==> src/rtl/io_core_regs_if.sv <==
// Bus bundle between the core and its internal I/O register block (SP, SREG, RAMPZ, EIND).
// The core drives the write/adjust/flag inputs; the register block returns the register outputs.
interface io_core_regs_if;
    logic [5:0]  adr;
    logic        iowe;
    logic [7:0]  dbusout;
    logic        sp_push;
    logic        sp_pop;
    logic [1:0]  sp_delta;
    logic [7:0]  sreg_fl_in;
    logic [7:0]  sreg_fl_we;
    logic        irq_entry;
    logic        reti;

    logic [7:0]  spl_out;
    logic [7:0]  sph_out;
    logic [15:0] sp_out;
    logic [7:0]  sreg_out;
    logic [7:0]  rampz_out;
    logic [7:0]  eind_out;
    logic        sp_err;

    modport master (
        output adr, iowe, dbusout, sp_push, sp_pop, sp_delta,
               sreg_fl_in, sreg_fl_we, irq_entry, reti,
        input  spl_out, sph_out, sp_out, sreg_out, rampz_out, eind_out, sp_err
    );

    modport slave (
        input  adr, iowe, dbusout, sp_push, sp_pop, sp_delta,
               sreg_fl_in, sreg_fl_we, irq_entry, reti,
        output spl_out, sph_out, sp_out, sreg_out, rampz_out, eind_out, sp_err
    );
endinterface

==> src/rtl/io_core_regs.sv <==
// Core-internal I/O registers: stack pointer with push/pop adjust and wrap detection,
// SREG with per-flag ALU updates and interrupt I-flag control, RAMPZ and EIND.
module io_core_regs #(
    parameter bit          pc22b      = 1'b0,
    parameter logic [15:0] sp_rst_val = 16'h10FF,
    parameter bit          rampz_impl = 1'b1
) (
    input  logic          cp2,
    input  logic          ireset,
    io_core_regs_if.slave bus
);
    localparam logic [5:0] ADR_RAMPZ = 6'h3B;
    localparam logic [5:0] ADR_EIND  = 6'h3C;
    localparam logic [5:0] ADR_SPL   = 6'h3D;
    localparam logic [5:0] ADR_SPH   = 6'h3E;
    localparam logic [5:0] ADR_SREG  = 6'h3F;

    logic [15:0] sp_q, sp_d;
    logic [7:0]  sreg_q, sreg_d;
    logic [7:0]  rampz_q, rampz_d;
    logic [7:0]  eind_q, eind_d;
    logic        sp_err_q, sp_err_d;

    logic        wrSpl, wrSph, wrSreg, wrRampz, wrEind;
    logic [15:0] spDelta;
    logic [16:0] spDown, spUp;

    assign wrSpl   = bus.iowe && (bus.adr == ADR_SPL);
    assign wrSph   = bus.iowe && (bus.adr == ADR_SPH);
    assign wrSreg  = bus.iowe && (bus.adr == ADR_SREG);
    assign wrRampz = bus.iowe && (bus.adr == ADR_RAMPZ) && rampz_impl;
    assign wrEind  = bus.iowe && (bus.adr == ADR_EIND) && pc22b;

    // A zero delta means one byte; three bytes only exist with a 22-bit PC.
    always_comb begin
        spDelta = 16'd1;
        case (bus.sp_delta)
            2'd2:    spDelta = 16'd2;
            2'd3:    spDelta = pc22b ? 16'd3 : 16'd2;
            default: spDelta = 16'd1;
        endcase
    end

    // Bit 16 of each result is the borrow/carry that flags a stack wrap.
    assign spDown = {1'b0, sp_q} - {1'b0, spDelta};
    assign spUp   = {1'b0, sp_q} + {1'b0, spDelta};

    always_comb begin
        sp_d     = sp_q;
        sp_err_d = sp_err_q;
        if (wrSpl) begin
            sp_d[7:0] = bus.dbusout;
        end else if (wrSph) begin
            sp_d[15:8] = bus.dbusout;
            sp_err_d   = 1'b0;
        end else if (bus.sp_push && !bus.sp_pop) begin
            sp_d = spDown[15:0];
            if (spDown[16]) sp_err_d = 1'b1;
        end else if (bus.sp_pop && !bus.sp_push) begin
            sp_d = spUp[15:0];
            if (spUp[16]) sp_err_d = 1'b1;
        end
    end

    // A direct SREG write masks the ALU flags and the interrupt I-flag control.
    always_comb begin
        sreg_d = sreg_q;
        if (wrSreg) begin
            sreg_d = bus.dbusout;
        end else begin
            sreg_d = (sreg_q & ~bus.sreg_fl_we) | (bus.sreg_fl_in & bus.sreg_fl_we);
            if (bus.irq_entry) begin
                sreg_d[7] = 1'b0;
            end else if (bus.reti) begin
                sreg_d[7] = 1'b1;
            end
        end
    end

    always_comb begin
        rampz_d = wrRampz ? bus.dbusout : rampz_q;
        eind_d  = wrEind  ? bus.dbusout : eind_q;
    end

    always_ff @(posedge cp2) begin
        if (ireset) begin
            sp_q     <= sp_rst_val;
            sreg_q   <= 8'h00;
            rampz_q  <= 8'h00;
            eind_q   <= 8'h00;
            sp_err_q <= 1'b0;
        end else begin
            sp_q     <= sp_d;
            sreg_q   <= sreg_d;
            rampz_q  <= rampz_d;
            eind_q   <= eind_d;
            sp_err_q <= sp_err_d;
        end
    end

    assign bus.spl_out   = sp_q[7:0];
    assign bus.sph_out   = sp_q[15:8];
    assign bus.sp_out    = sp_q;
    assign bus.sreg_out  = sreg_q;
    assign bus.rampz_out = rampz_q;
    assign bus.eind_out  = eind_q;
    assign bus.sp_err    = sp_err_q;
endmodule

==> src/flat_wrapper.sv <==
// flat-port wrapper written by rule: the top's interface ports become plain ports
module io_core_regs_flat 
#(
    parameter bit          pc22b      = 1'b0,
    parameter logic [15:0] sp_rst_val = 16'h10FF,
    parameter bit          rampz_impl = 1'b1
)
  (cp2, ireset, bus_adr, bus_iowe, bus_dbusout, bus_sp_push, bus_sp_pop, bus_sp_delta, bus_sreg_fl_in, bus_sreg_fl_we, bus_irq_entry, bus_reti, bus_spl_out, bus_sph_out, bus_sp_out, bus_sreg_out, bus_rampz_out, bus_eind_out, bus_sp_err);
  io_core_regs_if bus_i ();
  input  logic cp2;
  input  logic ireset;
  input wire logic [$bits(bus_i.adr)-1:0] bus_adr;
  input wire logic [$bits(bus_i.iowe)-1:0] bus_iowe;
  input wire logic [$bits(bus_i.dbusout)-1:0] bus_dbusout;
  input wire logic [$bits(bus_i.sp_push)-1:0] bus_sp_push;
  input wire logic [$bits(bus_i.sp_pop)-1:0] bus_sp_pop;
  input wire logic [$bits(bus_i.sp_delta)-1:0] bus_sp_delta;
  input wire logic [$bits(bus_i.sreg_fl_in)-1:0] bus_sreg_fl_in;
  input wire logic [$bits(bus_i.sreg_fl_we)-1:0] bus_sreg_fl_we;
  input wire logic [$bits(bus_i.irq_entry)-1:0] bus_irq_entry;
  input wire logic [$bits(bus_i.reti)-1:0] bus_reti;
  output wire logic [$bits(bus_i.spl_out)-1:0] bus_spl_out;
  output wire logic [$bits(bus_i.sph_out)-1:0] bus_sph_out;
  output wire logic [$bits(bus_i.sp_out)-1:0] bus_sp_out;
  output wire logic [$bits(bus_i.sreg_out)-1:0] bus_sreg_out;
  output wire logic [$bits(bus_i.rampz_out)-1:0] bus_rampz_out;
  output wire logic [$bits(bus_i.eind_out)-1:0] bus_eind_out;
  output wire logic [$bits(bus_i.sp_err)-1:0] bus_sp_err;
  assign bus_i.adr = bus_adr;
  assign bus_i.iowe = bus_iowe;
  assign bus_i.dbusout = bus_dbusout;
  assign bus_i.sp_push = bus_sp_push;
  assign bus_i.sp_pop = bus_sp_pop;
  assign bus_i.sp_delta = bus_sp_delta;
  assign bus_i.sreg_fl_in = bus_sreg_fl_in;
  assign bus_i.sreg_fl_we = bus_sreg_fl_we;
  assign bus_i.irq_entry = bus_irq_entry;
  assign bus_i.reti = bus_reti;
  assign bus_spl_out = bus_i.spl_out;
  assign bus_sph_out = bus_i.sph_out;
  assign bus_sp_out = bus_i.sp_out;
  assign bus_sreg_out = bus_i.sreg_out;
  assign bus_rampz_out = bus_i.rampz_out;
  assign bus_eind_out = bus_i.eind_out;
  assign bus_sp_err = bus_i.sp_err;
  io_core_regs #(.pc22b(pc22b), .sp_rst_val(sp_rst_val), .rampz_impl(rampz_impl)) u_core (.cp2(cp2), .ireset(ireset), .bus(bus_i));
endmodule
==> config.mk <==
export PLATFORM = asap7
export DESIGN_NAME = io_core_regs_flat
export DESIGN_NICKNAME = d
export VERILOG_FILES = /design/src/rtl/io_core_regs_if.sv /design/src/rtl/io_core_regs.sv /design/src/flat_wrapper.sv
export SDC_FILE = /design/constraint.sdc
export NUM_CORES = 1
export LEC_CHECK = 0
export ABC_AREA = 0
export ABC_CLOCK_PERIOD_IN_PS = 395
export BUFFER_PORTS_ARGS = -buffer_cell BUFx4_ASAP7_75t_R
export CAP_MARGIN = 20
export CORE_ASPECT_RATIO = 2
export CORE_MARGIN = 0.75
export CORE_UTILIZATION = 30
export CORNER = TC
export DETAILED_ROUTE_END_ITERATION = 10
export PLACE_DENSITY = 0.63
export SYNTH_ARGS = -nofsm -noshare
export SYNTH_HDL_FRONTEND = slang
export SYNTH_SLANG_ARGS = --single-unit
==> constraint.sdc <==
# times in ps, capacitances in fF
create_clock -name cp2 -period 395 [get_ports cp2]
set_input_delay 39.5 -clock cp2 [delete_from_list [all_inputs] [get_ports cp2]]
set_output_delay 39.5 -clock cp2 [all_outputs]
set_load 10 [all_outputs]
==> flow_metrics.env, run 1 <==
export IMPL_slew_viol_final=0
export IMPL_die_x_um=9.25
export IMPL_synth_area_top_cells="DFFHQNx1 (27%), AO21x1 (8.0%), BUFx2 (6.9%)"
export IMPL_yosysMostFrequentCell="INVx1"
export IMPL_fillers=653
export IMPL_gp_congestion=0.562
export IMPL_syn_inst=321
export IMPL_vias=3058
export IMPL_multi_input_area_um2=21.1
export IMPL_grt_pass1_wl_mm=1.39
export IMPL_finClkSkew_ps=3.79
export IMPL_post_route_min_period_ps=300
export IMPL_power_density_nw_per_um2=6970
export IMPL_overflow=0
export IMPL_worst_pin_slew_ps=96.5
export IMPL_yosys_area_top_type_share=0.267
export IMPL_dr_wl_m4_um=54
export IMPL_ant_nets=0
export IMPL_rsz0062_at_grt="no"
export IMPL_ys_flop_type="DFFHQNx1"
export IMPL_grt_pass1_vias=2920
export IMPL_drt_pass1_iterations=3
export IMPL_async_flop_share=0
export IMPL_p_leak_nw=44.8
export IMPL_dieArea_um2=157
export IMPL_start_util=0.303
export IMPL_seqCellArea_um2=9.62
export IMPL_yosysTopAreaCell="DFFHQNx1"
export IMPL_holdCritPathClass="in -> reg"
export IMPL_fmax_mhz=3330
export IMPL_grt_start_max_net_pins=20
export IMPL_core_um2=119
export IMPL_status="finished clean"
export IMPL_drt_iter0_markers=65
export IMPL_vdd_drop_max_mv=1.53
export IMPL_fin_area_um2=46.3
export IMPL_drc=0
export IMPL_avgViaCountPerCell=6.12
export IMPL_post_route_period_util=0.761
export IMPL_numCtsBuffers=5
export IMPL_highest_layer="M5"
export IMPL_root_buffer="BUFx4"
export IMPL_hpwl_um=764
export IMPL_clk_path_buf_depth=2
export IMPL_finalPower_w=0.000323
export IMPL_cts_sinks=33
export IMPL_cts_setup_buffers=0
export IMPL_crit_arrival_ps=354
export IMPL_io_buffers=86
export IMPL_rows=57
export IMPL_grt_usage=0.0703
export IMPL_post_dp_cell_area_um2=45.6
export IMPL_post_cts_resized=0
export IMPL_synth_sequential_area_ratio=0.267
export IMPL_route_m3_wl_um=523
export IMPL_drive_above_1_share=0.409
export IMPL_avgSynthCellArea_um2=0.112
export IMPL_holdBufCountCts=0
export IMPL_n_antenna_cell=0
export IMPL_final_hold_violation_count=0
export IMPL_wl_m2_um=289
export IMPL_relSlewSlack=0.699
export IMPL_endpoint_kind="flop"
export IMPL_fp_dieH_um=17.0
export IMPL_critical_path_class="reg -> reg"
export IMPL_worstPathRequired_ps=449
export IMPL_fin_tns_setup_ps=0
export IMPL_wl_per_cell_um=1.83
export IMPL_max_cap_viol_count=0
export IMPL_synthTopCellsByCount="INVx1 (46), BUFx2 (34), AO21x1 (33), DFFHQNx1 (33), OA211x2 (19)"
export IMPL_synth_cell_types=39
export IMPL_start_kind="flop"
export IMPL_layout_nets=424
export IMPL_setup_viol=0
export IMPL_synth_ff_latch_count=33
export IMPL_wirelength_um=917
export IMPL_clk_latency_ps=57
export IMPL_worst_hold_slack_ps=21.9
export IMPL_syn_to_final_growth_pct=28.7
export IMPL_io_pins=96
export IMPL_syn_area_um2=36.0
export IMPL_cts_tree="built"
export IMPL_yosysWarnings=1
export IMPL_htreeDepth=2
export IMPL_clkSlewWorstSetupHoldPaths_ps=24
export IMPL_cp_max_fo=7
flip-flops by register name, indices dropped and copies added, names as in the netlist:
register,cells
u_core.bus.rampz_out,8
u_core.bus.sp_err,1
u_core.bus.sp_out,16
u_core.bus.sreg_out,8
cells in the final DEF, fill, tap and decap left out, types with 2 or more instances in the layout:
cell type	n
AND4x2	2
AND3x1	14
NOR2x1	15
AO22x1	3
BUFx4	91
AO221x1	2
XNOR2x2	4
OA211x2	19
AND4x1	5
INVx1	46
DFFHQNx1	33
BUFx3	4
AND5x1	3
AOI22x1	3
TIELOx1	8
AOI211x1	8
OR4x1	3
AOI21x1	7
OA21x2	7
OR3x1	10
OR2x2	2
AO32x1	10
AO21x1	33
NAND2x1	18
OAI21x1	4
AND2x2	18
cell type report:
type	instances	share of cell area
Multi-Input combinational cell	200	0.455
Tie cell	8	0.00755
Inverter	47	0.0447
Clock buffer	7	0.0151
Timing Repair Buffer	90	0.197
Clock inverter	1	0.00157
Sequential cell	33	0.208
Tap cell	114	0.0717
per-layer routing:
metal | track usage | up-vias
M7 | 0 | -
M6 | 0 | 0
M5 | 0.0330 | 0
M4 | 0.0119 | 56
M3 | 0.172 | 183
M2 | 0.121 | 1600
M1 | - | 1219
worst max-delay path, stage by stage (launching register included):
cell and delay (ps):
DFFHQNx1 68, OA211x2 56, AND5x2 43, AND3x2 27, AO32x1 36, AO32x1 31
AO32x2 35
through the flow:
stage,util,setup WS [ps],instances
detailed placement,0.384,79.7,492
global placement,0.384,80.1,492
CTS,0.390,97.5,500
floorplan,-,103,328
finish,0.390,94.6,500
global route,0.390,92.2,500
power breakdown:
| part | total, W | leakage, nW | switching, W | internal [W] |
|---|---|---|---|---|
| logic | 0.000139 | 36.7 | 0.0000835 | 0.0000557 |
| clock network | 0.0000683 | 0.878 | 0.0000373 | 0.0000310 |
| registers | 0.000115 | 7.28 | 0.00000799 | 0.000107 |
| total | 0.000323 | 44.8 | 0.000129 | 0.000194 |
path summary, 6_finish.rpt:
check                                                             to                              start  slack, ps  cells past startpoint
worst min-delay path            u_core.bus.rampz_out[2]$_SDFFE_PP0P_                     bus_dbusout[2]         22                      2
worst max register to register    u_core.bus.sp_out[10]$_SDFFE_PP0P_  u_core.bus.sp_out[1]$_SDFFE_PP1P_         95                      6
worst max-delay path              u_core.bus.sp_out[10]$_SDFFE_PP0P_  u_core.bus.sp_out[1]$_SDFFE_PP1P_         95                      6
worst min register to register        u_core.bus.sp_err$_SDFFE_PP0P_     u_core.bus.sp_err$_SDFFE_PP0P_         66                      2
cells by family after synthesis:
family          after synthesis  synth area share
other cells                   1           0.00121
buf+inv                      87             0.146
xor+xnor                      4            0.0178
compound gates              100             0.317
flops                        33             0.267
simple gates                 96             0.251
(Power assumes the default switching activity.)
==> run 2: changes to the inputs <==
ABC_CLOCK_PERIOD_IN_PS = 300   (was 395)
clock period = 300 ps   (was 395 ps; I/O delays follow)
==> flow_metrics.env, run 2 (same netlist as run 1, synthesis figures left out) <==
export IMPL_syn_to_final_growth_pct=32.0
export IMPL_layout_nets=435
export IMPL_finClkSkew_ps=2.97
export IMPL_pwr_share_clk=0.232
export IMPL_fin_cells=511
export IMPL_wirelength_um=946
export IMPL_intPower_w=0.000276
export IMPL_holdBufCountCts=0
export IMPL_reg2reg_slack_ps=12
export IMPL_io_pins=96
export IMPL_hpwl_um=779
export IMPL_io_buffers=86
export IMPL_critPathCapture="u_core.bus.sp_out[14]$_SDFFE_PP0P_"
export IMPL_switching_share=0.381
export IMPL_slew_viol_final=0
export IMPL_drc=0
export IMPL_grt_start_max_net_pins=23
export IMPL_crit_arrival_ps=333
export IMPL_core_um2=119
export IMPL_grt_usage=0.0734
export IMPL_avgViaCountPerCell=6.12
export IMPL_reg2reg_depth=6
export IMPL_rows=57
export IMPL_clkSlewWorstSetupHoldPaths_ps=21
export IMPL_fin_util=0.400
export IMPL_overflow=0
export IMPL_n_antenna_cell=0
export IMPL_fin_tns_setup_ps=0
export IMPL_worstPathRequired_ps=346
export IMPL_dpl_cell_count=503
export IMPL_vias=3128
export IMPL_start_util=0.303
export IMPL_cts_setup_buffers=0
export IMPL_htreeDepth=2
export IMPL_critical_path_class="reg -> reg"
export IMPL_p_leak_nw=47.1
export IMPL_p_sw_w=0.000169
export IMPL_final_hold_violation_count=0
export IMPL_post_route_period_util=0.959
export IMPL_finalPower_w=0.000445
export IMPL_dieArea_um2=157
export IMPL_layout_commonest_cell="BUFx4"
export IMPL_clk_latency_ps=56
export IMPL_fp_dieH_um=17.0
export IMPL_ant_nets=0
export IMPL_clk_path_buf_depth=2
export IMPL_mostFrequentLayoutCells="BUFx4 (91), INVx1 (46), AO21x1 (33), DFFHQNx1 (33), OA211x2 (19)"
export IMPL_post_cts_resized=0
export IMPL_cts_sinks=33
export IMPL_die_x_um=9.25
export IMPL_root_buffer="BUFx4"
export IMPL_largest_reg_flops=16
export IMPL_rsz0062_at_grt="no"
export IMPL_wl_per_cell_um=1.85
export IMPL_power_frac_comb=0.435
export IMPL_relSlewSlack=0.597
export IMPL_drive_above_1_share=0.426
export IMPL_post_route_min_period_ps=288
export IMPL_r2r_start="u_core.bus.sp_out[3]$_SDFFE_PP1P_"
export IMPL_r2r_end="u_core.bus.sp_out[14]$_SDFFE_PP0P_"
export IMPL_worst_pin_slew_ps=129
export IMPL_vdd_drop_max_mv=1.95
export IMPL_max_cap_viol_count=0
export IMPL_seqPwrFrac=0.332
export IMPL_crit_start="u_core.bus.sp_out[3]$_SDFFE_PP1P_"
export IMPL_holdCritPathClass="in -> reg"
export IMPL_start_kind="flop"
export IMPL_drt_iter0_markers=88
export IMPL_setup_viol=0
export IMPL_status="finished clean"
export IMPL_power_density_nw_per_um2=9360
export IMPL_grt_pass1_vias=3076
export IMPL_cp_max_fo=6
export IMPL_cts_tree="built"
export IMPL_fmax_mhz=3470
export IMPL_endpoint_kind="flop"
export IMPL_numCtsBuffers=5
export IMPL_grt_pass1_wl_mm=1.46
export IMPL_gp_congestion=0.557
export IMPL_drt_pass1_iterations=5
export IMPL_worst_hold_slack_ps=12.7
[run 2: cell types whose count changed in the layout (fill, tap and decap cells not counted), sizes merged]
cell,before,now
BUF,97,109
INV,48,47
[run 2: worst min path at each step]
stage                                         from                              endpoint  slack, ps  cells after the start
global placement    u_core.bus.sp_err$_SDFFE_PP0P_        u_core.bus.sp_err$_SDFFE_PP0P_         65                      2
floorplan                           bus_dbusout[2]     u_core.bus.sreg_out[2]$_SDFF_PP0_         42                      2
finish                              bus_dbusout[3]     u_core.bus.sreg_out[3]$_SDFF_PP0_         13                      3
global route                        bus_dbusout[2]  u_core.bus.rampz_out[2]$_SDFFE_PP0P_         11                      2
detailed placement  u_core.bus.sp_err$_SDFFE_PP0P_        u_core.bus.sp_err$_SDFFE_PP0P_         65                      2
CTS                                         ireset     u_core.bus.sreg_out[6]$_SDFF_PP0_         11                      2
[run 2: worst max-delay path: stages, from the launching register on]
cell	delay, ps
DFFHQNx1	73
OR4x1	45
AOI211x1	33
AND2x2	35
AO22x1	31
AND5x1	43
OR3x1	17
[run 2: area by class of cell]
cell class              instances  area (µm²)
flip-flops and latches         33        9.62
multi-input cells             200        21.1
clock buffers                   8       0.948
inverters                      47        2.07
well taps                     114        3.32
tie cells                       8       0.350
repair buffers                101        10.1
fillers                       641        71.3
[run 2: metrics by stage]
stage / area (µm²) / setup WS [ps]
2_1_floorplan: 36.3 / 8.16
3_3_place_gp: 46.6 / 9.86
3_5_place_dp: 46.6 / 7.57
4_1_cts: 47.5 / 13.1
5_1_grt: 47.5 / 1.66
6_report: 47.5 / 12.2
[run 2: metal layers]
metal  track usage  up-vias  routed length (µm)
M4          0.0137       59                  63
M7               0        -                   0
M5          0.0351        0                  55
M6               0        0                   0
M2           0.126     1641                 293
M1               -     1241                   -
M3           0.178      187                 534
[run 2: power by group through the flow]
stage / Combinational [W] / Clock, W / Sequential (W)
final: 0.000194 / 0.000103 / 0.000148
after CTS: 0.000194 / 0.000105 / 0.000148
after global placement: 0.000193 / 0 / 0.000153
after global routing: 0.000200 / 0.000109 / 0.000149
after detailed placement: 0.000194 / 0 / 0.000153
after floorplan: 0.000149 / 0 / 0.000153
